This run uses the IHP SG13G2 PDK with a modified .lib file. The gates' delay, capacitance and power values were changed, so the results differ from those of the original IHP SG13G2. The other PDK files (.lef, .gds, wire RC) are unchanged.

**src/rtl/pic_pkg.sv**
```systemverilog
// rtl/pic_pkg.sv - shared types, OCW2 command codes and level helpers for the PIC control core
package pic_pkg;

  typedef enum logic [2:0] {
    WAIT_ICW1,
    WAIT_ICW2,
    WAIT_ICW3,
    WAIT_ICW4,
    CMD_READY
  } icw_state_t;

  typedef enum logic [1:0] {
    ACK_IDLE,
    ACK_1,
    ACK_2
  } ack_state_t;

  localparam logic [2:0] OCW2_CLR_AUTO_ROT = 3'b000;
  localparam logic [2:0] OCW2_NS_EOI       = 3'b001;
  localparam logic [2:0] OCW2_NOP          = 3'b010;
  localparam logic [2:0] OCW2_S_EOI        = 3'b011;
  localparam logic [2:0] OCW2_SET_AUTO_ROT = 3'b100;
  localparam logic [2:0] OCW2_ROT_NS_EOI   = 3'b101;
  localparam logic [2:0] OCW2_SET_PRIO     = 3'b110;
  localparam logic [2:0] OCW2_ROT_S_EOI    = 3'b111;

  // Works on the widest legal level vector; callers zero-extend and slice.
  function automatic logic [4:0] bit2num(input logic [31:0] v);
    logic [4:0] n;
    n = '0;
    for (int i = 31; i >= 0; i--) begin
      if (v[i]) n = 5'(i);
    end
    return n;
  endfunction

  function automatic logic [31:0] num2bit(input logic [4:0] n);
    return 32'd1 << n;
  endfunction

endpackage

```
**src/rtl/pic_ack_sequencer.sv**
```systemverilog
// rtl/pic_ack_sequencer.sv - INTA acknowledge sequencer: freeze, ISR latch strobe, acknowledged level
// o_ack_done is a same-cycle flag for the final INTA of a sequence.
module pic_ack_sequencer
  import pic_pkg::*;
#(
  parameter int N_IRQ = 8
) (
  input  logic             i_clock,
  input  logic             i_reset,
  input  logic             i_abort,
  input  logic             i_inta_pulse,
  input  logic             i_mode_8086,
  input  logic [N_IRQ-1:0] i_interrupt,
  output logic             o_freeze,
  output logic             o_latch_in_service,
  output logic [N_IRQ-1:0] o_acknowledge_interrupt,
  output logic             o_ack_done
);

  ack_state_t r_state;
  ack_state_t w_next_state;
  logic       w_start;

  always_comb begin
    w_next_state = r_state;
    o_ack_done   = 1'b0;
    if (i_abort) begin
      w_next_state = ACK_IDLE;
    end else if (i_inta_pulse) begin
      case (r_state)
        ACK_IDLE: w_next_state = ACK_1;
        ACK_1: begin
          if (i_mode_8086) begin
            w_next_state = ACK_IDLE;
            o_ack_done   = 1'b1;
          end else begin
            w_next_state = ACK_2;
          end
        end
        ACK_2: begin
          w_next_state = ACK_IDLE;
          o_ack_done   = 1'b1;
        end
        default: w_next_state = ACK_IDLE;
      endcase
    end
  end

  assign w_start = !i_abort && i_inta_pulse && (r_state == ACK_IDLE);

  always_ff @(posedge i_clock or posedge i_reset) begin
    if (i_reset) begin
      r_state                 <= ACK_IDLE;
      o_freeze                <= 1'b0;
      o_latch_in_service      <= 1'b0;
      o_acknowledge_interrupt <= '0;
    end else begin
      r_state            <= w_next_state;
      o_freeze           <= (w_next_state != ACK_IDLE);
      o_latch_in_service <= w_start;
      if (w_start) o_acknowledge_interrupt <= i_interrupt;
    end
  end

endmodule

```
**src/rtl/pic_control_core.sv**
```systemverilog
// rtl/pic_control_core.sv - PIC control core: ICW sequencer, multi-byte IMR, rotation and EOI generation
// ICW1 overrides every other event in the cycle it is strobed.
module pic_control_core
  import pic_pkg::*;
#(
  parameter  int N_IRQ  = 8,
  localparam int IDW    = $clog2(N_IRQ),
  localparam int NBYTES = (N_IRQ + 7) / 8
) (
  input  logic             clock,
  input  logic             reset,
  input  logic [7:0]       internal_data_bus,
  input  logic             write_initial_command_word_1,
  input  logic             write_initial_command_word_2_4,
  input  logic             write_operation_control_word_1,
  input  logic             write_operation_control_word_2,
  input  logic             write_operation_control_word_3,
  input  logic             inta_pulse,
  input  logic [N_IRQ-1:0] interrupt,
  input  logic [N_IRQ-1:0] highest_level_in_service,
  output logic [N_IRQ-1:0] interrupt_mask,
  output logic [N_IRQ-1:0] interrupt_special_mask,
  output logic [N_IRQ-1:0] end_of_interrupt,
  output logic [IDW-1:0]   priority_rotate,
  output logic             freeze,
  output logic             latch_in_service,
  output logic [N_IRQ-1:0] clear_interrupt_request,
  output logic             mode_8086,
  output logic             init_done
);

  localparam int LPW = (IDW > 3) ? IDW - 3 : 1;
  localparam int PW  = (NBYTES > 1) ? $clog2(NBYTES) : 1;

  icw_state_t       r_icw_state, w_icw_next;
  logic             r_sngl, r_ic4, r_aeoi, r_auto_rotate, r_smm;
  logic [LPW-1:0]   r_level_page;
  logic [PW-1:0]    r_byte_ptr;
  logic             w_ready, w_ocw1, w_ocw2, w_ocw3;
  logic [5:0]       w_level;
  logic             w_level_ok;
  logic [31:0]      w_level_onehot32, w_byte_sel32, w_ocw1_new32;
  logic [4:0]       w_hlis_num, w_ack_num;
  logic [N_IRQ-1:0] w_ocw2_eoi, w_aeoi_eoi, w_ack_int;
  logic             w_ocw2_rot, w_aeoi_rot, w_ack_done, w_unused;
  logic [IDW-1:0]   w_ocw2_rot_val;

  assign w_ready = (r_icw_state == CMD_READY);
  assign w_ocw1  = write_operation_control_word_1 && w_ready;
  assign w_ocw2  = write_operation_control_word_2 && w_ready;
  assign w_ocw3  = write_operation_control_word_3 && w_ready;

  assign w_level          = 6'({r_level_page, internal_data_bus[2:0]});
  assign w_level_ok       = (w_level < 6'(N_IRQ));
  assign w_level_onehot32 = num2bit(w_level[4:0]);
  assign w_hlis_num       = bit2num(32'(highest_level_in_service));
  assign w_ack_num        = bit2num(32'(w_ack_int));

  // Byte lane selected by the OCW1 pointer; bits past N_IRQ fall off on truncation.
  assign w_byte_sel32 = 32'hFF << {r_byte_ptr, 3'b000};
  assign w_ocw1_new32 = (32'(r_smm ? interrupt_special_mask : interrupt_mask) & ~w_byte_sel32)
                      | (32'(internal_data_bus) << {r_byte_ptr, 3'b000});
  assign w_unused     = ^{w_level_onehot32, w_hlis_num, w_ack_num, w_ocw1_new32};

  always_comb begin
    w_icw_next = r_icw_state;
    if (write_initial_command_word_1) begin
      w_icw_next = WAIT_ICW2;
    end else if (write_initial_command_word_2_4) begin
      case (r_icw_state)
        WAIT_ICW2: w_icw_next = !r_sngl ? WAIT_ICW3 : (r_ic4 ? WAIT_ICW4 : CMD_READY);
        WAIT_ICW3: w_icw_next = r_ic4 ? WAIT_ICW4 : CMD_READY;
        WAIT_ICW4: w_icw_next = CMD_READY;
        default:   w_icw_next = r_icw_state;
      endcase
    end
  end

  always_ff @(posedge clock or posedge reset) begin
    if (reset) r_icw_state <= WAIT_ICW1;
    else       r_icw_state <= w_icw_next;
  end

  always_comb begin
    w_ocw2_eoi     = '0;
    w_ocw2_rot     = 1'b0;
    w_ocw2_rot_val = '0;
    if (w_ocw2) begin
      case (internal_data_bus[7:5])
        OCW2_NS_EOI: w_ocw2_eoi = highest_level_in_service;
        OCW2_ROT_NS_EOI: begin
          w_ocw2_eoi     = highest_level_in_service;
          w_ocw2_rot     = |highest_level_in_service;
          w_ocw2_rot_val = w_hlis_num[IDW-1:0];
        end
        OCW2_S_EOI: if (w_level_ok) w_ocw2_eoi = w_level_onehot32[N_IRQ-1:0];
        OCW2_ROT_S_EOI: if (w_level_ok) begin
          w_ocw2_eoi     = w_level_onehot32[N_IRQ-1:0];
          w_ocw2_rot     = 1'b1;
          w_ocw2_rot_val = w_level[IDW-1:0];
        end
        OCW2_SET_PRIO: if (w_level_ok) begin
          w_ocw2_rot     = 1'b1;
          w_ocw2_rot_val = w_level[IDW-1:0];
        end
        default: ;
      endcase
    end
  end

  assign w_aeoi_eoi = (w_ack_done && r_aeoi) ? w_ack_int : '0;
  assign w_aeoi_rot = w_ack_done && r_aeoi && r_auto_rotate && (|w_ack_int);

  always_ff @(posedge clock or posedge reset) begin
    if (reset) begin
      interrupt_mask         <= '1;
      interrupt_special_mask <= '0;
      end_of_interrupt       <= '0;
      priority_rotate        <= IDW'(N_IRQ - 1);
      mode_8086              <= 1'b0;
      r_aeoi                 <= 1'b0;
      r_auto_rotate          <= 1'b0;
      r_smm                  <= 1'b0;
      r_level_page           <= '0;
      r_byte_ptr             <= '0;
      r_sngl                 <= 1'b0;
      r_ic4                  <= 1'b0;
    end else if (write_initial_command_word_1) begin
      interrupt_mask         <= '1;
      interrupt_special_mask <= '0;
      end_of_interrupt       <= '1;
      priority_rotate        <= IDW'(N_IRQ - 1);
      r_auto_rotate          <= 1'b0;
      r_level_page           <= '0;
      r_byte_ptr             <= '0;
      r_sngl                 <= internal_data_bus[1];
      r_ic4                  <= internal_data_bus[0];
      if (!internal_data_bus[0]) begin
        mode_8086 <= 1'b0;
        r_aeoi    <= 1'b0;
      end
    end else begin
      end_of_interrupt <= w_ocw2_eoi | w_aeoi_eoi;
      if (w_ocw2_rot)      priority_rotate <= w_ocw2_rot_val;
      else if (w_aeoi_rot) priority_rotate <= w_ack_num[IDW-1:0];
      if (write_initial_command_word_2_4 && r_icw_state == WAIT_ICW4) begin
        mode_8086 <= internal_data_bus[0];
        r_aeoi    <= internal_data_bus[1];
      end
      if (w_ocw1) begin
        if (r_smm) interrupt_special_mask <= w_ocw1_new32[N_IRQ-1:0];
        else       interrupt_mask         <= w_ocw1_new32[N_IRQ-1:0];
        r_byte_ptr <= (r_byte_ptr == PW'(NBYTES - 1)) ? '0 : r_byte_ptr + PW'(1);
      end
      if (w_ocw2 || w_ocw3) r_byte_ptr <= '0;
      if (w_ocw2 && internal_data_bus[7:5] == OCW2_SET_AUTO_ROT) r_auto_rotate <= 1'b1;
      if (w_ocw2 && internal_data_bus[7:5] == OCW2_CLR_AUTO_ROT) r_auto_rotate <= 1'b0;
      if (w_ocw3) begin
        if (!internal_data_bus[7] && internal_data_bus[6]) begin
          r_smm <= internal_data_bus[5];
          if (!internal_data_bus[5]) interrupt_special_mask <= '0;
        end
        if (internal_data_bus[7] && IDW > 3) r_level_page <= internal_data_bus[LPW-1:0];
      end
    end
  end

  pic_ack_sequencer #(.N_IRQ(N_IRQ)) u_ack (
    .i_clock                 (clock),
    .i_reset                 (reset),
    .i_abort                 (write_initial_command_word_1),
    .i_inta_pulse            (inta_pulse),
    .i_mode_8086             (mode_8086),
    .i_interrupt             (interrupt),
    .o_freeze                (freeze),
    .o_latch_in_service      (latch_in_service),
    .o_acknowledge_interrupt (w_ack_int),
    .o_ack_done              (w_ack_done)
  );

  always_comb begin
    clear_interrupt_request = '0;
    if (write_initial_command_word_1) clear_interrupt_request = '1;
    else if (latch_in_service)        clear_interrupt_request = interrupt;
  end

  assign init_done = w_ready;

endmodule

```
**config.mk**
```make
export PLATFORM = ihp-sg13g2
export DESIGN_NAME = pic_control_core
export DESIGN_NICKNAME = d
export VERILOG_FILES = /design/src/rtl/pic_pkg.sv /design/src/rtl/pic_ack_sequencer.sv /design/src/rtl/pic_control_core.sv
export SDC_FILE = /design/constraint.sdc
export NUM_CORES = 1
export LEC_CHECK = 0
export ABC_CLOCK_PERIOD_IN_PS = 3100
export BUFFER_PORTS_ARGS = -buffer_cell sg13g2_buf_2
export CORE_MARGIN = 22
export CORE_UTILIZATION = 35
export CTS_BUF_LIST = sg13g2_buf_4 sg13g2_buf_8
export CTS_CLUSTER_SIZE = 5
export DETAILED_ROUTE_END_ITERATION = 8
export GPL_TIMING_DRIVEN = 0
export LIB_FILES = /design/modified/sg13g2_stdcell_typ_1p20V_25C.lib
export PLACE_DENSITY_LB_ADDON = 0.08
export SETUP_SLACK_MARGIN = 0.05
export SYNTH_ARGS = -nofsm -noshare
export SYNTH_HDL_FRONTEND = slang
export SYNTH_SLANG_ARGS = --single-unit
```
**constraint.sdc**
```tcl
create_clock -name clock -period 3.1 [get_ports clock]
set_clock_uncertainty 0.2 [all_clocks]
set_input_delay 0.465 -clock clock [delete_from_list [all_inputs] [get_ports clock]]
set_output_delay 0.465 -clock clock [all_outputs]
set_load 0.01 [all_outputs]
```
**ihp-sg13g2_excerpts/config.mk**
```make
# Some lines of ihp-sg13g2/config.mk
# The design's config.mk overrides what is set with ?=.
export DONT_USE_CELLS += \
sg13g2_lgcp_1 \
sg13g2_sighold \
sg13g2_slgcp_1 \
sg13g2_dfrbp_2
export IO_PLACER_V ?= Metal2
export IO_PLACER_H ?= Metal3
export CORE_MARGIN ?= 17.5
export PLACE_DENSITY ?= 0.65
export MIN_ROUTING_LAYER    ?= Metal2
export MAX_ROUTING_LAYER    ?= Metal5
```
**ihp-sg13g2_excerpts/tech.lef**
```lef
# Some lines of ihp-sg13g2/lef/sg13g2_tech.lef
LAYER Metal1
  TYPE ROUTING ;
  DIRECTION HORIZONTAL ;
  PITCH 0.42 ;
  WIDTH 0.16 ;
END Metal1
LAYER Metal2
  TYPE ROUTING ;
  DIRECTION VERTICAL ;
  PITCH 0.48 ;
  WIDTH 0.20 ;
END Metal2
LAYER Metal3
  TYPE ROUTING ;
  DIRECTION HORIZONTAL ;
  PITCH 0.42 ;
  WIDTH 0.20 ;
END Metal3
LAYER Metal4
  TYPE ROUTING ;
  DIRECTION VERTICAL ;
  PITCH 0.48 ;
  WIDTH 0.20 ;
END Metal4
LAYER Metal5
  TYPE ROUTING ;
  DIRECTION HORIZONTAL ;
  PITCH 0.42 ;
  WIDTH 0.20 ;
END Metal5
# Some lines of ihp-sg13g2/lef/sg13g2_stdcell.lef
SITE CoreSite
  CLASS CORE ;
  SIZE 0.48 BY 3.78 ;
END CoreSite
```
**ihp-sg13g2_excerpts/setRC.tcl**
```tcl
# Some lines of ihp-sg13g2/setRC.tcl
# Resistance in kohm and capacitance in pF, per um of wire. Final timing uses extracted values instead.
set_layer_rc -layer Metal2 -resistance 2.53519E-03 -capacitance 1.69121E-04
set_layer_rc -layer Metal3 -resistance 1.54329E-03 -capacitance 1.82832E-04
set_layer_rc -layer Metal4 -resistance 6.31424E-04 -capacitance 1.66454E-04
set_layer_rc -layer Metal5 -resistance 6.84051E-04 -capacitance 8.57431E-05
set_wire_rc -signal -resistance 2.07259E-03 -capacitance 1.73072E-04
set_wire_rc -clock -resistance 2.48603E-03 -capacitance 1.44812E-04
```
**ihp-sg13g2_excerpts/modified/cells.lib**
```liberty
/* modified .lib: these are not the original PDK's values */
/* Excerpt of the modified library that the flow read. Cells: for some kinds of gate, the type with
   the most total area after synthesis of run 1. It also covers part of the worst setup path after
   synthesis of run 1. Some of that path's arcs have their delay table, with only the index points
   near the path's slews and loads. Of an arc's conditions, only those that set its delay on the
   path are kept. The other tables are samples, cut to their first index points. Everything else is
   left out. */
/* /design/modified/sg13g2_stdcell_typ_1p20V_25C.lib (modified) */
library (sg13g2_stdcell_typ_1p20V_25C) {
  delay_model : table_lookup;
  capacitive_load_unit (1,pf);
  leakage_power_unit : "1pW";
  time_unit : "1ns";
  voltage_unit : "1V";
  nom_voltage : 1.2;
  power_lut_template (POWER_7x7ds1) {
    variable_1 : input_transition_time;
    variable_2 : total_output_net_capacitance;
  }
  lu_table_template (TIMING_DELAY_7x7ds1) {
    variable_1 : input_net_transition;
    variable_2 : total_output_net_capacitance;
  }
  power_lut_template (passive_POWER_7x1ds1) {
    variable_1 : input_transition_time;
  }
  cell (sg13g2_a21o_1) {
    area : 12.7008;
    cell_leakage_power : 125.054;
    pin (X) {
      direction : "output";
      function : "((A1*A2)+B1)";
      max_capacitance : 0.3;
    }
    pin (A1) {
      direction : "input";
      capacitance : 0.00290781;
    }
    pin (A2) {
      direction : "input";
      capacitance : 0.00300385;
    }
    pin (B1) {
      direction : "input";
      capacitance : 0.00281584;
    }
  }
  cell (sg13g2_a22oi_1) {
    area : 10.8486;
    pin (Y) {
      direction : "output";
      function : "!((A1*A2)+(B1*B2))";
      max_capacitance : 0.3;
      timing () {
        related_pin : "B1";
        timing_sense : negative_unate;
        timing_type : combinational;
        when : "(A1 * !A2)";
        cell_rise (TIMING_DELAY_7x7ds1) {
          index_1 ("0.0186, 0.0966, 0.174");
          index_2 ("0.001, 0.0234, 0.039");
          values ( \
            "0.0849482, 0.282035, 0.416434", \
            "0.130514, 0.335588, 0.470403", \
            "0.161595, 0.386855, 0.522758" \
          );
        }
      }
    }
    pin (A1) {
      direction : "input";
      capacitance : 0.00332086;
    }
    pin (A2) {
      direction : "input";
      capacitance : 0.00331239;
    }
    pin (B1) {
      direction : "input";
      capacitance : 0.00325052;
    }
    pin (B2) {
      direction : "input";
      capacitance : 0.00322647;
    }
  }
  cell (sg13g2_and2_1) {
    area : 9.072;
    cell_leakage_power : 202.287;
    pin (X) {
      direction : "output";
      function : "(A*B)";
      max_capacitance : 0.3;
      timing () {
        related_pin : "B";
        timing_sense : positive_unate;
        timing_type : combinational;
        cell_rise (TIMING_DELAY_7x7ds1) {
          index_1 ("0.0186, 0.0966, 0.174, 0.3294");
          index_2 ("0.001, 0.0234, 0.039");
          values ( \
            "0.108423, 0.213752, 0.280444", \
            "0.155726, 0.262263, 0.329042", \
            "0.187976, 0.296346, 0.363211", \
            "0.234494, 0.346726, 0.413472" \
          );
        }
      }
    }
    pin (A) {
      direction : "input";
      capacitance : 0.00289852;
    }
    pin (B) {
      direction : "input";
      capacitance : 0.00289118;
    }
  }
  cell (sg13g2_buf_1) {
    area : 7.2576;
    cell_leakage_power : 163.269;
    pin (X) {
      direction : "output";
      function : "A";
      max_capacitance : 0.3;
      timing () {
        related_pin : "A";
        timing_sense : positive_unate;
        timing_type : combinational;
        cell_rise (TIMING_DELAY_7x7ds1) {
          index_1 ("0.0186, 0.0966, 0.174");
          index_2 ("0.001, 0.0234, 0.039");
          values ( \
            "0.0591441, 0.137225, 0.18908", \
            "0.0987394, 0.177581, 0.229521", \
            "0.123508, 0.203227, 0.255068" \
          );
        }
      }
    }
    pin (A) {
      direction : "input";
      capacitance : 0.00312348;
    }
  }
  cell (sg13g2_dfrbpq_1) {
    area : 48.9888;
    cell_leakage_power : 821.931;
    pin (Q) {
      direction : "output";
      function : "IQ";
      max_capacitance : 0.3;
      timing () {
        related_pin : "CLK";
        timing_sense : non_unate;
        timing_type : rising_edge;
        cell_rise (TIMING_DELAY_7x7ds1) {
          index_1 ("0.0186, 0.0966");
          index_2 ("0.001, 0.0234, 0.039");
          values ( \
            "0.175069, 0.248143, 0.296657", \
            "0.217149, 0.290866, 0.33951" \
          );
        }
      }
    }
    pin (CLK) {
      direction : "input";
      capacitance : 0.00312974;
      internal_power () {
        rise_power (passive_POWER_7x1ds1) {
          index_1 ("0.0186, 0.0966, 0.174");
          values ( \
            "0.0114887, 0.0110869, 0.0111144" \
          );
        }
      }
    }
    pin (D) {
      direction : "input";
      capacitance : 0.00160417;
    }
    pin (RESET_B) {
      direction : "input";
      capacitance : 0.00574793;
    }
    ff (IQ,IQN) {
      clear : "RESET_B'";
      clocked_on : "CLK";
      next_state : "D";
    }
  }
  cell (sg13g2_inv_1) {
    area : 5.4432;
    cell_leakage_power : 58.593;
    pin (Y) {
      direction : "output";
      function : "!(A)";
      max_capacitance : 0.3;
      timing () {
        related_pin : "A";
        timing_sense : negative_unate;
        timing_type : combinational;
        cell_fall (TIMING_DELAY_7x7ds1) {
          index_1 ("0.0186, 0.0966, 0.174");
          index_2 ("0.001, 0.0234, 0.039");
          values ( \
            "0.0375804, 0.13636, 0.201489", \
            "0.0750031, 0.222736, 0.293861", \
            "0.0952689, 0.287082, 0.370765" \
          );
        }
      }
    }
    pin (A) {
      direction : "input";
      capacitance : 0.00398576;
    }
  }
  cell (sg13g2_mux2_1) {
    area : 18.144;
    cell_leakage_power : 209.388;
    pin (X) {
      direction : "output";
      function : "(!S*A0)+(S*A1)";
      max_capacitance : 0.3;
      timing () {
        related_pin : "S";
        timing_sense : negative_unate;
        timing_type : combinational;
        when : "(A0 * !A1)";
        cell_fall (TIMING_DELAY_7x7ds1) {
          index_1 ("0.0966, 0.174");
          index_2 ("0.001, 0.0234");
          values ( \
            "0.21155, 0.292736", \
            "0.237717, 0.318758" \
          );
        }
      }
      internal_power () {
        related_pin : "S";
        rise_power (POWER_7x7ds1) {
          index_1 ("0.0186, 0.0966");
          index_2 ("0.001, 0.0234");
          values ( \
            "0.00707988, 0.00737675", \
            "0.00700864, 0.00729045" \
          );
        }
      }
    }
    pin (A0) {
      direction : "input";
      capacitance : 0.00383716;
    }
    pin (A1) {
      direction : "input";
      capacitance : 0.00398076;
    }
    pin (S) {
      direction : "input";
      capacitance : 0.00696943;
    }
  }
  cell (sg13g2_nand2_1) {
    area : 7.2576;
    cell_leakage_power : 86.1203;
    pin (Y) {
      direction : "output";
      function : "!(A*B)";
      max_capacitance : 0.3;
      timing () {
        related_pin : "A";
        timing_sense : negative_unate;
        timing_type : combinational;
        cell_rise (TIMING_DELAY_7x7ds1) {
          index_1 ("0.0186, 0.0966");
          index_2 ("0.001, 0.0234, 0.039");
          values ( \
            "0.0265801, 0.101627, 0.152212", \
            "0.0511356, 0.15153, 0.20392" \
          );
        }
      }
    }
    pin (A) {
      direction : "input";
      capacitance : 0.00297251;
    }
    pin (B) {
      direction : "input";
      capacitance : 0.00306746;
    }
  }
  cell (sg13g2_nor2_1) {
    area : 7.2576;
    cell_leakage_power : 123.556;
    pin (Y) {
      direction : "output";
      function : "!(A+B)";
      max_capacitance : 0.3;
    }
    pin (A) {
      direction : "input";
      capacitance : 0.00428736;
    }
    pin (B) {
      direction : "input";
      capacitance : 0.00411587;
    }
  }
  cell (sg13g2_nor2b_1) {
    area : 9.072;
    pin (Y) {
      direction : "output";
      function : "!(A+!B_N)";
      max_capacitance : 0.3;
      timing () {
        related_pin : "B_N";
        timing_sense : positive_unate;
        timing_type : combinational;
        cell_rise (TIMING_DELAY_7x7ds1) {
          index_1 ("0.0186, 0.0966");
          index_2 ("0.001, 0.0234, 0.039");
          values ( \
            "0.125809, 0.355598, 0.512739", \
            "0.184501, 0.414724, 0.572348" \
          );
        }
      }
    }
    pin (A) {
      direction : "input";
      capacitance : 0.00412211;
    }
    pin (B_N) {
      direction : "input";
      capacitance : 0.00319496;
    }
  }
  cell (sg13g2_o21ai_1) {
    area : 9.072;
    cell_leakage_power : 181.095;
    pin (Y) {
      direction : "output";
      function : "!((A1+A2)*B1)";
      max_capacitance : 0.3;
      timing () {
        related_pin : "A1";
        timing_sense : negative_unate;
        timing_type : combinational;
        cell_rise (TIMING_DELAY_7x7ds1) {
          index_1 ("0.0186, 0.0966, 0.174");
          index_2 ("0.001, 0.0234, 0.039");
          values ( \
            "0.117641, 0.393584, 0.582532", \
            "0.167813, 0.450616, 0.640063", \
            "0.200436, 0.499426, 0.689566" \
          );
        }
      }
      internal_power () {
        related_pin : "B1";
        rise_power (POWER_7x7ds1) {
          index_1 ("0.0186, 0.0966, 0.174");
          index_2 ("0.001, 0.0234, 0.039");
          values ( \
            "0.00188149, 0.00245205, 0.00244358", \
            "0.0017111, 0.00218983, 0.00223313", \
            "0.00187584, 0.00202912, 0.00218061" \
          );
        }
      }
    }
    pin (A1) {
      direction : "input";
      capacitance : 0.00404586;
    }
    pin (A2) {
      direction : "input";
      capacitance : 0.00400872;
    }
    pin (B1) {
      direction : "input";
      capacitance : 0.00385156;
    }
  }
  cell (sg13g2_or3_1) {
    area : 12.7008;
    cell_leakage_power : 182.885;
    pin (X) {
      direction : "output";
      function : "(A+B+C)";
      max_capacitance : 0.3;
      timing () {
        related_pin : "A";
        timing_sense : positive_unate;
        timing_type : combinational;
        cell_rise (TIMING_DELAY_7x7ds1) {
          index_1 ("0.0186, 0.0966");
          index_2 ("0.001, 0.0234");
          values ( \
            "0.130404, 0.267038", \
            "0.212993, 0.350424" \
          );
        }
      }
    }
    pin (A) {
      direction : "input";
      capacitance : 0.00383946;
    }
    pin (B) {
      direction : "input";
      capacitance : 0.00374089;
    }
    pin (C) {
      direction : "input";
      capacitance : 0.00355656;
    }
  }
}
```
Results with the modified .lib:
Cells and area after synthesis of run 1, for the excerpt's cell types:

Cells by type
* dfrbpq_1: count 48, area of all instances 2351.5 µm²
* mux2_1: count 19, area of all instances 344.7 µm²
* o21ai_1: count 30, area of all instances 272.2 µm²
* nand2_1: count 25, area of all instances 181.4 µm²
* nor2_1: count 20, area of all instances 145.2 µm²
* a21o_1: count 11, area of all instances 139.7 µm²
* inv_1: count 24, area of all instances 130.6 µm²
* a22oi_1: count 10, area of all instances 108.5 µm²
* and2_1: count 11, area of all instances 99.8 µm²
* nor2b_1: count 10, area of all instances 90.7 µm²
* buf_1: count 8, area of all instances 58.1 µm²
* or3_1: count 1, area of all instances 12.7 µm²
* types not in the excerpt (21): count 62, area of all instances 636.9 µm²
* total: count 279, area of all instances 4571.9 µm²

Cell delays on the worst setup path before layout of run 1:

OpenSTA, ideal clock, no wires.

* path kind: input port to flip-flop
* input arrival: 0.4650 ns

Arcs
* nor2b_1: timing arc B_N->Y, edge in and out rise->rise, input slew 0.0000 ns, load capacitance 0.0142 pF, cell delay 0.2469 ns, output arrival 0.7119 ns
* and2_1: timing arc B->X, edge in and out rise->rise, input slew 0.2441 ns, load capacitance 0.0062 pF, cell delay 0.2348 ns, output arrival 0.9467 ns
* and2_1: timing arc B->X, edge in and out rise->rise, input slew 0.0678 ns, load capacitance 0.0141 pF, cell delay 0.2001 ns, output arrival 1.1468 ns
* mux2_1: timing arc S->X, edge in and out rise->fall, input slew 0.1104 ns, load capacitance 0.0031 pF, cell delay 0.2238 ns, output arrival 1.3707 ns
* a22oi_1: timing arc B1->Y, edge in and out fall->rise, input slew 0.0474 ns, load capacitance 0.0041 pF, cell delay 0.1291 ns, output arrival 1.4998 ns
* inv_1: timing arc A->Y, edge in and out rise->fall, input slew 0.1209 ns, load capacitance 0.0016 pF, cell delay 0.0858 ns, output arrival 1.5856 ns

* arrival: 1.5856 ns
* data required time: 2.7531 ns
* setup slack: 1.1675 ns

Results with the modified .lib:
==> results.sh, run 1 <==
export IMPL_post_drt_via_cell_ratio=5.84
export IMPL_regArea_sq_um=2350
export IMPL_tritoncts="built"
export IMPL_synth_cell_area_sq_um=4570
export IMPL_cp_max_fo=8
export IMPL_layout_common_cells="buf_2 (72), dfrbpq_1 (48), o21ai_1 (30)"
export IMPL_wl_um=10800
export IMPL_clk_latency_ns=0.31
export IMPL_hold_buffers=0
export IMPL_fmax_ghz=0.406
export IMPL_r2r_setup_slack_ns=0.85
export IMPL_critPathCaptureType="output pin"
export IMPL_numPortBuffers=70
export IMPL_slew_violations=0
export IMPL_path_clk_slew_ns=0.06
export IMPL_first_pass_iters=4
export IMPL_design_die_area_sq_um=25100
export IMPL_fp_dieW_um=158
export IMPL_track_usage_pct=6.07
export IMPL_drt_initial_drc_count=116
export IMPL_p_seq_share_pct=73.8
export IMPL_yosysTopAreaCellShare_pct=51.4
export IMPL_internal_power_w=0.00103
export IMPL_ir_drop_uv=2790
export IMPL_cts_buffers=9
export IMPL_worstPathArrival_ns=1.80
export IMPL_root_buffer="buf_4"
export IMPL_p_leak_nw=596
export IMPL_io_pins=71
export IMPL_whs_path_depth=3
export IMPL_cts_resized_gates=0
export IMPL_grt_pass1_vias=2406
export IMPL_pwr_share_comb_pct=10.2
export IMPL_yosys_top_cells_area="dfrbpq_1 (51%), mux2_1 (7.5%), o21ai_1 (6.0%)"
export IMPL_start_util_pct=35.4
export IMPL_clockPowerShare_pct=16.0
export IMPL_status="finished clean"
export IMPL_reg2reg_depth=7
export IMPL_cts_max_level=3
export IMPL_hold_class="input pin to flop"
export IMPL_clockBufferDepth=2
export IMPL_route_detailed_drc=0
export IMPL_fin_nets=413
export IMPL_final_setup_viol_count=0
export IMPL_antenna_cells=0
export IMPL_wl_per_cell_um=28.5
export IMPL_nWellTaps=0
export IMPL_power_density_nw_per_um2=235
export IMPL_hpwl_um=8660
export IMPL_gr_total_overflow=0
export IMPL_grt_max_degree=9
export IMPL_grt_antenna_before_repair=0
export IMPL_synthFlopType="dfrbpq_1"
export IMPL_fill_cells=841
export IMPL_min_to="u_ack.o_acknowledge_interrupt[2]"
export IMPL_clkSinkCount=48
export IMPL_fanout_violations=0
export IMPL_post_route_period_util_pct=79.4
export IMPL_rows=30
export IMPL_synthCells=279
export IMPL_ys_seq_area_share_pct=51.4
export IMPL_switchingPower_w=0.000263
export IMPL_postCtsSetupRepairBufs=0
export IMPL_synth_distinct_cells=33
export IMPL_die_h_um=158
export IMPL_drive_above_1_share_pct=24.0
export IMPL_vias=2213
export IMPL_ys_ff_latch=48
export IMPL_critPathRequiredTime_ns=2.43
export IMPL_min_period_ns=2.46
export IMPL_synth_area_per_cell_sq_um=16.4
export IMPL_ant_nets=0
export IMPL_swShare_pct=20.4
export IMPL_hold_viol_final=0
export IMPL_hp_start="interrupt[2]"
export IMPL_holdWs_ns=0.181
export IMPL_gp_congestion=0.505
export IMPL_synth_area_leader_cell="dfrbpq_1"
export IMPL_worst_pin_slew_ns=0.427
export IMPL_final_common_cell="buf_2"
export IMPL_start_kind="input pin"
export IMPL_area_growth_pct=20.1
export IMPL_r2r_end="interrupt_mask[7]"
export IMPL_ys_warn_count=1
export IMPL_max_cap_violations=0
export IMPL_rsz0062_at_grt="false"
export IMPL_grt_first_pass_wirelength_um=16300
export IMPL_crit_type="input pin to output pin"
export IMPL_multi_input_area_sq_um=1980
export IMPL_relSlewSlack_pct=83.0
export IMPL_setup_tns_final_ns=0
export IMPL_syn_nets=311
export IMPL_core_sq_um=12900
export IMPL_reg2reg_from="r_icw_state[0]"
## state kept, by name, indices dropped and copies added (netlist names)
register	count
end_of_interrupt	8
r_auto_rotate	1
interrupt_mask	8
r_icw_state	3
u_ack.o_acknowledge_interrupt	8
r_aeoi	1
priority_rotate	3
r_smm	1
interrupt_special_mask	8
r_sngl	1
u_ack.r_state	2
u_ack.o_freeze	1
r_ic4	1
u_ack.o_latch_in_service	1
mode_8086	1
## through the flow
stage                     instances  util [%]  total power, W  instance area (sq um)  worst slack (ns)
after global routing            379      42.6         0.00134                   5490             0.472
after floorplan                 279         -         0.00104                   4570             0.391
after detailed placement        370      41.5         0.00110                   5360             0.608
after CTS                       379      42.6         0.00130                   5490             0.603
final                           379      42.6         0.00129                   5490             0.639
after global placement          349      40.4         0.00110                   5210            -0.374
## cells in the mapped netlist, types with 2 or more instances
master    count
dfrbpq_1     48
o21ai_1      30
nand2_1      25
inv_1        24
nor2_1       20
mux2_1       19
a21oi_1      15
nand2b_1     12
a21o_1       11
and2_1       11
a22oi_1      10
nor2b_1      10
buf_1         8
nand3_1       6
nor3_1        4
nand3b_1      3
nand4_1       3
nor4_1        3
buf_2         2
nor2_2        2
## power groups by stage
| stage | Combinational (W) | Clock, W | Sequential (W) |
|---|---|---|---|
| detailed placement | 0.000134 | 0 | 0.000965 |
| finish | 0.000132 | 0.000206 | 0.000951 |
| global placement | 0.000127 | 0 | 0.000971 |
| floorplan | 0.0000769 | 0 | 0.000961 |
| CTS | 0.000135 | 0.000216 | 0.000950 |
| global route | 0.000149 | 0.000235 | 0.000954 |
## cells by family (layout without fill, tap and decap cells)
family	Yosys count	in the layout	synth area share, %
mux	19	19	7.54
buf+inv	37	137	5.24
compound gates	68	68	15.0
simple gates	107	107	20.8
flops	48	48	51.4
## routing by layer
| metal | track usage, % | up-vias | wire (um) |
|---|---|---|---|
| Metal5 | 0 | - | 6 |
| Metal4 | 0 | 4 | 107 |
| Metal3 | 9.30 | 30 | 4560 |
| Metal2 | 15.8 | 993 | 6130 |
| Metal1 | - | 1186 | - |
## worst max path at each step
stage / cells past startpoint / from / end / slack, ns
6_report: 7 / write_initial_command_word_1 / clear_interrupt_request[4] / 0.64
5_1_grt: 7 / write_initial_command_word_1 / clear_interrupt_request[0] / 0.47
4_1_cts: 7 / write_initial_command_word_1 / clear_interrupt_request[4] / 0.60
3_5_place_dp: 7 / write_initial_command_word_1 / clear_interrupt_request[4] / 0.61
3_3_place_gp: 2 / reset / u_ack.r_state[1] / -0.37
2_1_floorplan: 1 / reset / end_of_interrupt[0] / 0.39
## critical path, stage by stage
cell,delay [ns]
buf_2,0.13
buf_1,0.16
buf_1,0.31
buf_1,0.21
buf_1,0.23
a21o_1,0.19
buf_2,0.11
## area by class of cell
cell class,count,area share [%]
Sequential cell,48,42.8
Inverter,26,2.71
Timing Repair Buffer,91,14.3
Multi-Input combinational cell,194,36.1
Buffer,11,1.65
Clock buffer,9,2.38
Power figures use the tool's default switching activity.
==> inputs of run 2 (changes only) <==
--- a/config.mk
+++ b/config.mk
@@ -5,7 +5,7 @@
 export SDC_FILE = /design/constraint.sdc
 export NUM_CORES = 1
 export LEC_CHECK = 0
-export ABC_CLOCK_PERIOD_IN_PS = 3100
+export ABC_CLOCK_PERIOD_IN_PS = 2250
 export BUFFER_PORTS_ARGS = -buffer_cell sg13g2_buf_2
 export CORE_MARGIN = 22
 export CORE_UTILIZATION = 35
==> constraint.sdc (replaced) <==
create_clock -name clock -period 2.25 [get_ports clock]
set_clock_uncertainty 0.2 [all_clocks]
set_input_delay 0.3375 -clock clock [delete_from_list [all_inputs] [get_ports clock]]
set_output_delay 0.3375 -clock clock [all_outputs]
set_load 0.01 [all_outputs]
Results with the modified .lib:
==> run 2 against run 1 <==
Sequential cell count did not move. First-iteration DRC count fell by 41%. Wire length rose by 0.41%. Largest power group unchanged. Cell count rose by 0.79%. Design area rose by 0.56%. Setup slack got worse by 0.51 ns. Global-route usage barely moved. Clock-buffer cell count did not move. Total power rose by 38%. Critical path type unchanged. Critical path depth did not move. Sequential share of layout area fell by 0.24 points.
==> results.sh, run 2 (synthesized netlist as in run 1, its figures left out) <==
export IMPL_clockBufferDepth=2
export IMPL_dp_slack_ns=0.0134
export IMPL_hp_start="interrupt[2]"
export IMPL_area_growth_pct=20.8
export IMPL_grt_pass1_vias=2428
export IMPL_relSlewSlack_pct=83.4
export IMPL_grt_first_pass_wirelength_um=16400
export IMPL_ant_nets=0
export IMPL_post_route_period_util_pct=94.3
export IMPL_first_pass_iters=4
export IMPL_start_kind="input pin"
export IMPL_post_drt_via_cell_ratio=5.77
export IMPL_numPortBuffers=70
export IMPL_slew_violations=0
export IMPL_track_usage_pct=6.10
export IMPL_wl_metal2_um=5930
export IMPL_p_leak_nw=597
export IMPL_setup_ws_ns=0.128
export IMPL_top_layer="Metal4"
export IMPL_antenna_cells=0
export IMPL_ir_drop_uv=4260
export IMPL_clk_latency_ns=0.32
export IMPL_wl_per_cell_um=28.4
export IMPL_grt_antenna_before_repair=0
export IMPL_wl_metal3_um=4870
export IMPL_core_sq_um=12900
export IMPL_crit_type="input pin to output pin"
export IMPL_hold_buffers=0
export IMPL_crit_path_start="write_initial_command_word_1"
export IMPL_path_clk_slew_ns=0.06
export IMPL_tritoncts="built"
export IMPL_hold_viol_final=0
export IMPL_critPathRequiredTime_ns=1.71
export IMPL_cp_max_fo=8
export IMPL_layout_common_cells="buf_2 (76), dfrbpq_1 (48), o21ai_1 (30)"
export IMPL_drive_above_1_share_pct=25.1
export IMPL_fmax_ghz=0.471
export IMPL_die_h_um=158
export IMPL_gp_congestion=0.515
export IMPL_rows=30
export IMPL_clkSinkCount=48
export IMPL_route_detailed_drc=0
export IMPL_hold_class="input pin to flop"
export IMPL_max_cap_violations=0
export IMPL_design_die_area_sq_um=25100
export IMPL_fin_nets=416
export IMPL_final_common_cell="buf_2"
export IMPL_wl_metal4_um=50
export IMPL_start_util_pct=35.4
export IMPL_power_density_nw_per_um2=323
export IMPL_wl_um=10900
export IMPL_status="finished clean"
export IMPL_hpwl_um=8650
export IMPL_fp_dieW_um=158
export IMPL_cts_buffers=9
export IMPL_critPathCaptureType="output pin"
export IMPL_cts_max_level=3
export IMPL_fanout_violations=0
export IMPL_min_period_ns=2.12
export IMPL_root_buffer="buf_4"
export IMPL_vias=2203
export IMPL_nWellTaps=0
export IMPL_worstPathArrival_ns=1.58
export IMPL_drt_initial_drc_count=68
export IMPL_final_setup_viol_count=0
export IMPL_rsz0062_at_grt="false"
export IMPL_reg2reg_from="r_icw_state[2]"
export IMPL_io_pins=71
export IMPL_gr_total_overflow=0
export IMPL_worst_pin_slew_ns=0.416
export IMPL_grt_max_degree=9
export IMPL_setup_tns_final_ns=0
run 2: where the power goes:
group	internal (W)	switching, W
Clock	0.0000822	0.000207
Sequential	0.00126	0.0000488
Combinational	0.0000687	0.000113
Total	0.00141	0.000369
run 2: worst paths after layout:
kind                            depth (start not counted)  slack (ns)                          endpoint
worst max-delay path                                    7        0.13        clear_interrupt_request[6]
worst min-delay path                                    3        0.05  u_ack.o_acknowledge_interrupt[2]
worst max register to register                          7        0.21         interrupt_special_mask[7]
worst min register to register                          2        0.20                priority_rotate[1]
max in group asynchronous                               4        1.06         interrupt_special_mask[1]
min in group asynchronous                               3        0.41                  u_ack.r_state[1]
run 2: area by class of cell:
cell class	instances	area [sq um]
Fill cell	824	7380
Sequential cell	48	2350
Multi-Input combinational cell	194	1980
Timing Repair Buffer	94	816
Inverter	26	151
Clock buffer	9	131
Buffer	11	90.7
run 2: routing by layer:
| metal | global-route usage, % | vias to the layer above |
|---|---|---|
| Metal1 | - | 1201 |
| Metal2 | 15.4 | 988 |
| Metal3 | 9.71 | 14 |
| Metal4 | 0 | 0 |
| Metal5 | 0 | - |
run 2: worst max-delay path: stages:
cell and delay (ns):
buf_2 0.13, buf_1 0.17, buf_2 0.21, buf_1 0.19, buf_1 0.24, a21o_1 0.19
buf_2 0.11
run 2: what timing repair did:
action | 4_1_cts | 5_1_grt
endpoints found under the setup margin | 10 | 6
pin swaps | 1 | 1
gates resized for setup | 1 | 2
setup buffers | 1 | 2
run 2: metrics by stage:
| step | hold WS (ns) | total power, W | cell area, sq um | std cells | utilization (%) |
|---|---|---|---|---|---|
| after CTS | 0.0477 | 0.00179 | 5500 | 380 | 42.6 |
| after detailed placement | 0.175 | 0.00151 | 5360 | 370 | 41.6 |
| final | 0.0476 | 0.00178 | 5520 | 382 | 42.8 |
| after global routing | 0.0357 | 0.00185 | 5520 | 382 | 42.8 |
| after floorplan | 0.148 | 0.00143 | 4570 | 279 | - |
| after global placement | 0.172 | 0.00151 | 5210 | 349 | 40.4 |
==> inputs of run 3 (changes only) <==
--- a/config.mk
+++ b/config.mk
@@ -6,7 +6,7 @@
 export NUM_CORES = 1
 export LEC_CHECK = 0
 export ABC_CLOCK_PERIOD_IN_PS = 2250
-export BUFFER_PORTS_ARGS = -buffer_cell sg13g2_buf_2
+export BUFFER_PORTS_ARGS = -buffer_cell sg13g2_buf_1
 export CORE_MARGIN = 22
 export CORE_UTILIZATION = 35
 export CTS_BUF_LIST = sg13g2_buf_4 sg13g2_buf_8
Results with the modified .lib:
==> run 3 against run 2 <==
Combinational power shrank 3%. Non-clock buffer count grew 1. Clock-buffer cell count is the same. Critical path depth grew 1. Critical endpoint is now interrupt_mask[7]. Largest cell class unchanged.
==> results.sh, run 3 (synthesized netlist as in run 1, its figures left out) <==
export IMPL_drive_above_1_share_pct=7.05
export IMPL_cp_max_fo=8
export IMPL_drt_initial_drc_count=69
export IMPL_grt_pass1_vias=2444
export IMPL_wl_per_cell_um=28.0
export IMPL_clk_latency_ns=0.30
export IMPL_hpwl_um=8480
export IMPL_relSlewSlack_pct=81.0
export IMPL_swShare_pct=20.3
export IMPL_core_sq_um=12900
export IMPL_min_to="u_ack.o_acknowledge_interrupt[2]"
export IMPL_route_detailed_drc=0
export IMPL_antenna_cells=0
export IMPL_start_kind="flop"
export IMPL_wl_metal3_um=5040
export IMPL_track_usage_pct=6.08
export IMPL_numPortBuffers=70
export IMPL_crit_type="flop to flop"
export IMPL_worst_pin_slew_ns=0.477
export IMPL_wl_um=10700
export IMPL_dp_slack_ns=-0.0488
export IMPL_fin_nets=417
export IMPL_grt_first_pass_wirelength_um=16500
export IMPL_power_w=0.00177
export IMPL_wl_metal2_um=5520
export IMPL_design_die_area_sq_um=25100
export IMPL_max_cap_violations=0
export IMPL_post_drt_via_cell_ratio=5.86
export IMPL_fp_dieW_um=158
export IMPL_p_seq_share_pct=74.2
export IMPL_clockBufferDepth=2
export IMPL_switchingPower_w=0.000359
export IMPL_rsz0062_at_grt="true"
export IMPL_status="finished clean"
export IMPL_reg2reg_depth=8
export IMPL_r2r_end="interrupt_mask[7]"
export IMPL_clkSinkCount=48
export IMPL_critPathCaptureType="flop"
export IMPL_setup_ws_ns=0.200
export IMPL_pwr_share_comb_pct=10.0
export IMPL_ant_nets=0
export IMPL_root_buffer="buf_4"
export IMPL_final_setup_viol_count=0
export IMPL_cts_max_level=3
export IMPL_min_period_ns=2.05
export IMPL_critPathRequiredTime_ns=2.21
export IMPL_wl_metal4_um=153
export IMPL_cts_buffers=9
export IMPL_post_route_util_pct=41.9
export IMPL_path_clk_slew_ns=0.06
export IMPL_area_growth_pct=18.3
export IMPL_vias=2246
export IMPL_final_common_cell="buf_1"
export IMPL_fanout_violations=0
export IMPL_regArea_sq_um=2350
export IMPL_hold_class="input pin to flop"
export IMPL_multi_input_area_sq_um=1980
export IMPL_gp_congestion=0.515
export IMPL_post_place_cells=369
export IMPL_rows=30
export IMPL_top_layer="Metal4"
export IMPL_io_pins=71
export IMPL_p_leak_nw=598
export IMPL_fmax_ghz=0.488
export IMPL_worstPathArrival_ns=2.01
export IMPL_post_route_period_util_pct=91.1
export IMPL_tritoncts="built"
export IMPL_power_density_nw_per_um2=327
export IMPL_slew_violations=0
export IMPL_nWellTaps=0
export IMPL_grt_antenna_before_repair=0
export IMPL_ir_drop_uv=3520
export IMPL_die_h_um=158
export IMPL_hp_start="interrupt[2]"
export IMPL_r2r_setup_slack_ns=0.20
export IMPL_clockPowerShare_pct=15.9
export IMPL_layout_common_cells="buf_1 (98), dfrbpq_1 (48), o21ai_1 (30)"
export IMPL_layout_cells_non_filler=383
export IMPL_whs_path_depth=3
export IMPL_reg2reg_from="r_icw_state[0]"
export IMPL_internal_power_w=0.00141
export IMPL_hold_viol_final=0
export IMPL_gr_total_overflow=0
export IMPL_grt_max_degree=9
export IMPL_fill_cells=848
export IMPL_holdWs_ns=0.0674
export IMPL_start_util_pct=35.4
export IMPL_first_pass_iters=4
==> run 3: through the flow <==
step | instance area, sq um | setup TNS, ns
floorplan | 4570 | 0
global placement | 5080 | -0.00606
detailed placement | 5230 | -0.300
CTS | 5370 | 0
global route | 5410 | 0
finish | 5410 | 0
==> run 3: metal layers <==
| layer | GRT usage [%] | up-vias |
|---|---|---|
| Metal1 | - | 1202 |
| Metal2 | 14.8 | 1022 |
| Metal3 | 10.0 | 22 |
| Metal4 | 0 | 0 |
| Metal5 | 0 | - |
==> run 3: layout make-up <==
cell class | count | area share [%]
multi-input combinational | 194 | 36.6
clock buffer | 9 | 2.42
buffer | 11 | 1.68
timing repair buffer | 95 | 13.0
inverter | 26 | 2.78
sequential | 48 | 43.5
==> run 3: worst max-delay path by stage <==
stage	startpoint	to	slack (ns)	cells past startpoint
2_1_floorplan	r_icw_state[2]	interrupt_mask[7]	0.43	7
3_3_place_gp	highest_level_in_service[6]	priority_rotate[1]	-0.006	7
3_5_place_dp	write_initial_command_word_1	clear_interrupt_request[2]	-0.05	7
4_1_cts	write_initial_command_word_1	clear_interrupt_request[2]	0.06	7
5_1_grt	r_icw_state[0]	interrupt_mask[7]	0.05	8
6_report	r_icw_state[0]	interrupt_mask[7]	0.20	8
==> run 3: timing repair <==
| action | in CTS | in global routing |
|---|---|---|
| setup endpoints to repair | 10 | 15 |
| gates resized for setup | 1 | 4 |
| pin swaps | 1 | 2 |
| hold buffers | 0 | 0 |
| setup buffers | 1 | 4 |
==> run 3: power by group through the flow <==
stage	sequential (W)	clock, W	combinational (W)
finish	0.00131	0.000280	0.000176
global route	0.00132	0.000323	0.000200
CTS	0.00131	0.000296	0.000179
detailed placement	0.00133	0	0.000178
global placement	0.00133	0	0.000170
floorplan	0.00132	0	0.000106
==> run 3: worst max-delay path, cell delays in order, from the launching register on <==
cell and delay [ns]:
dfrbpq_1 0.31, nor3_2 0.25, buf_1 0.15, and3_1 0.21
buf_2 0.15, buf_4 0.14, buf_2 0.16, mux2_1 0.24
nor2_1 0.10
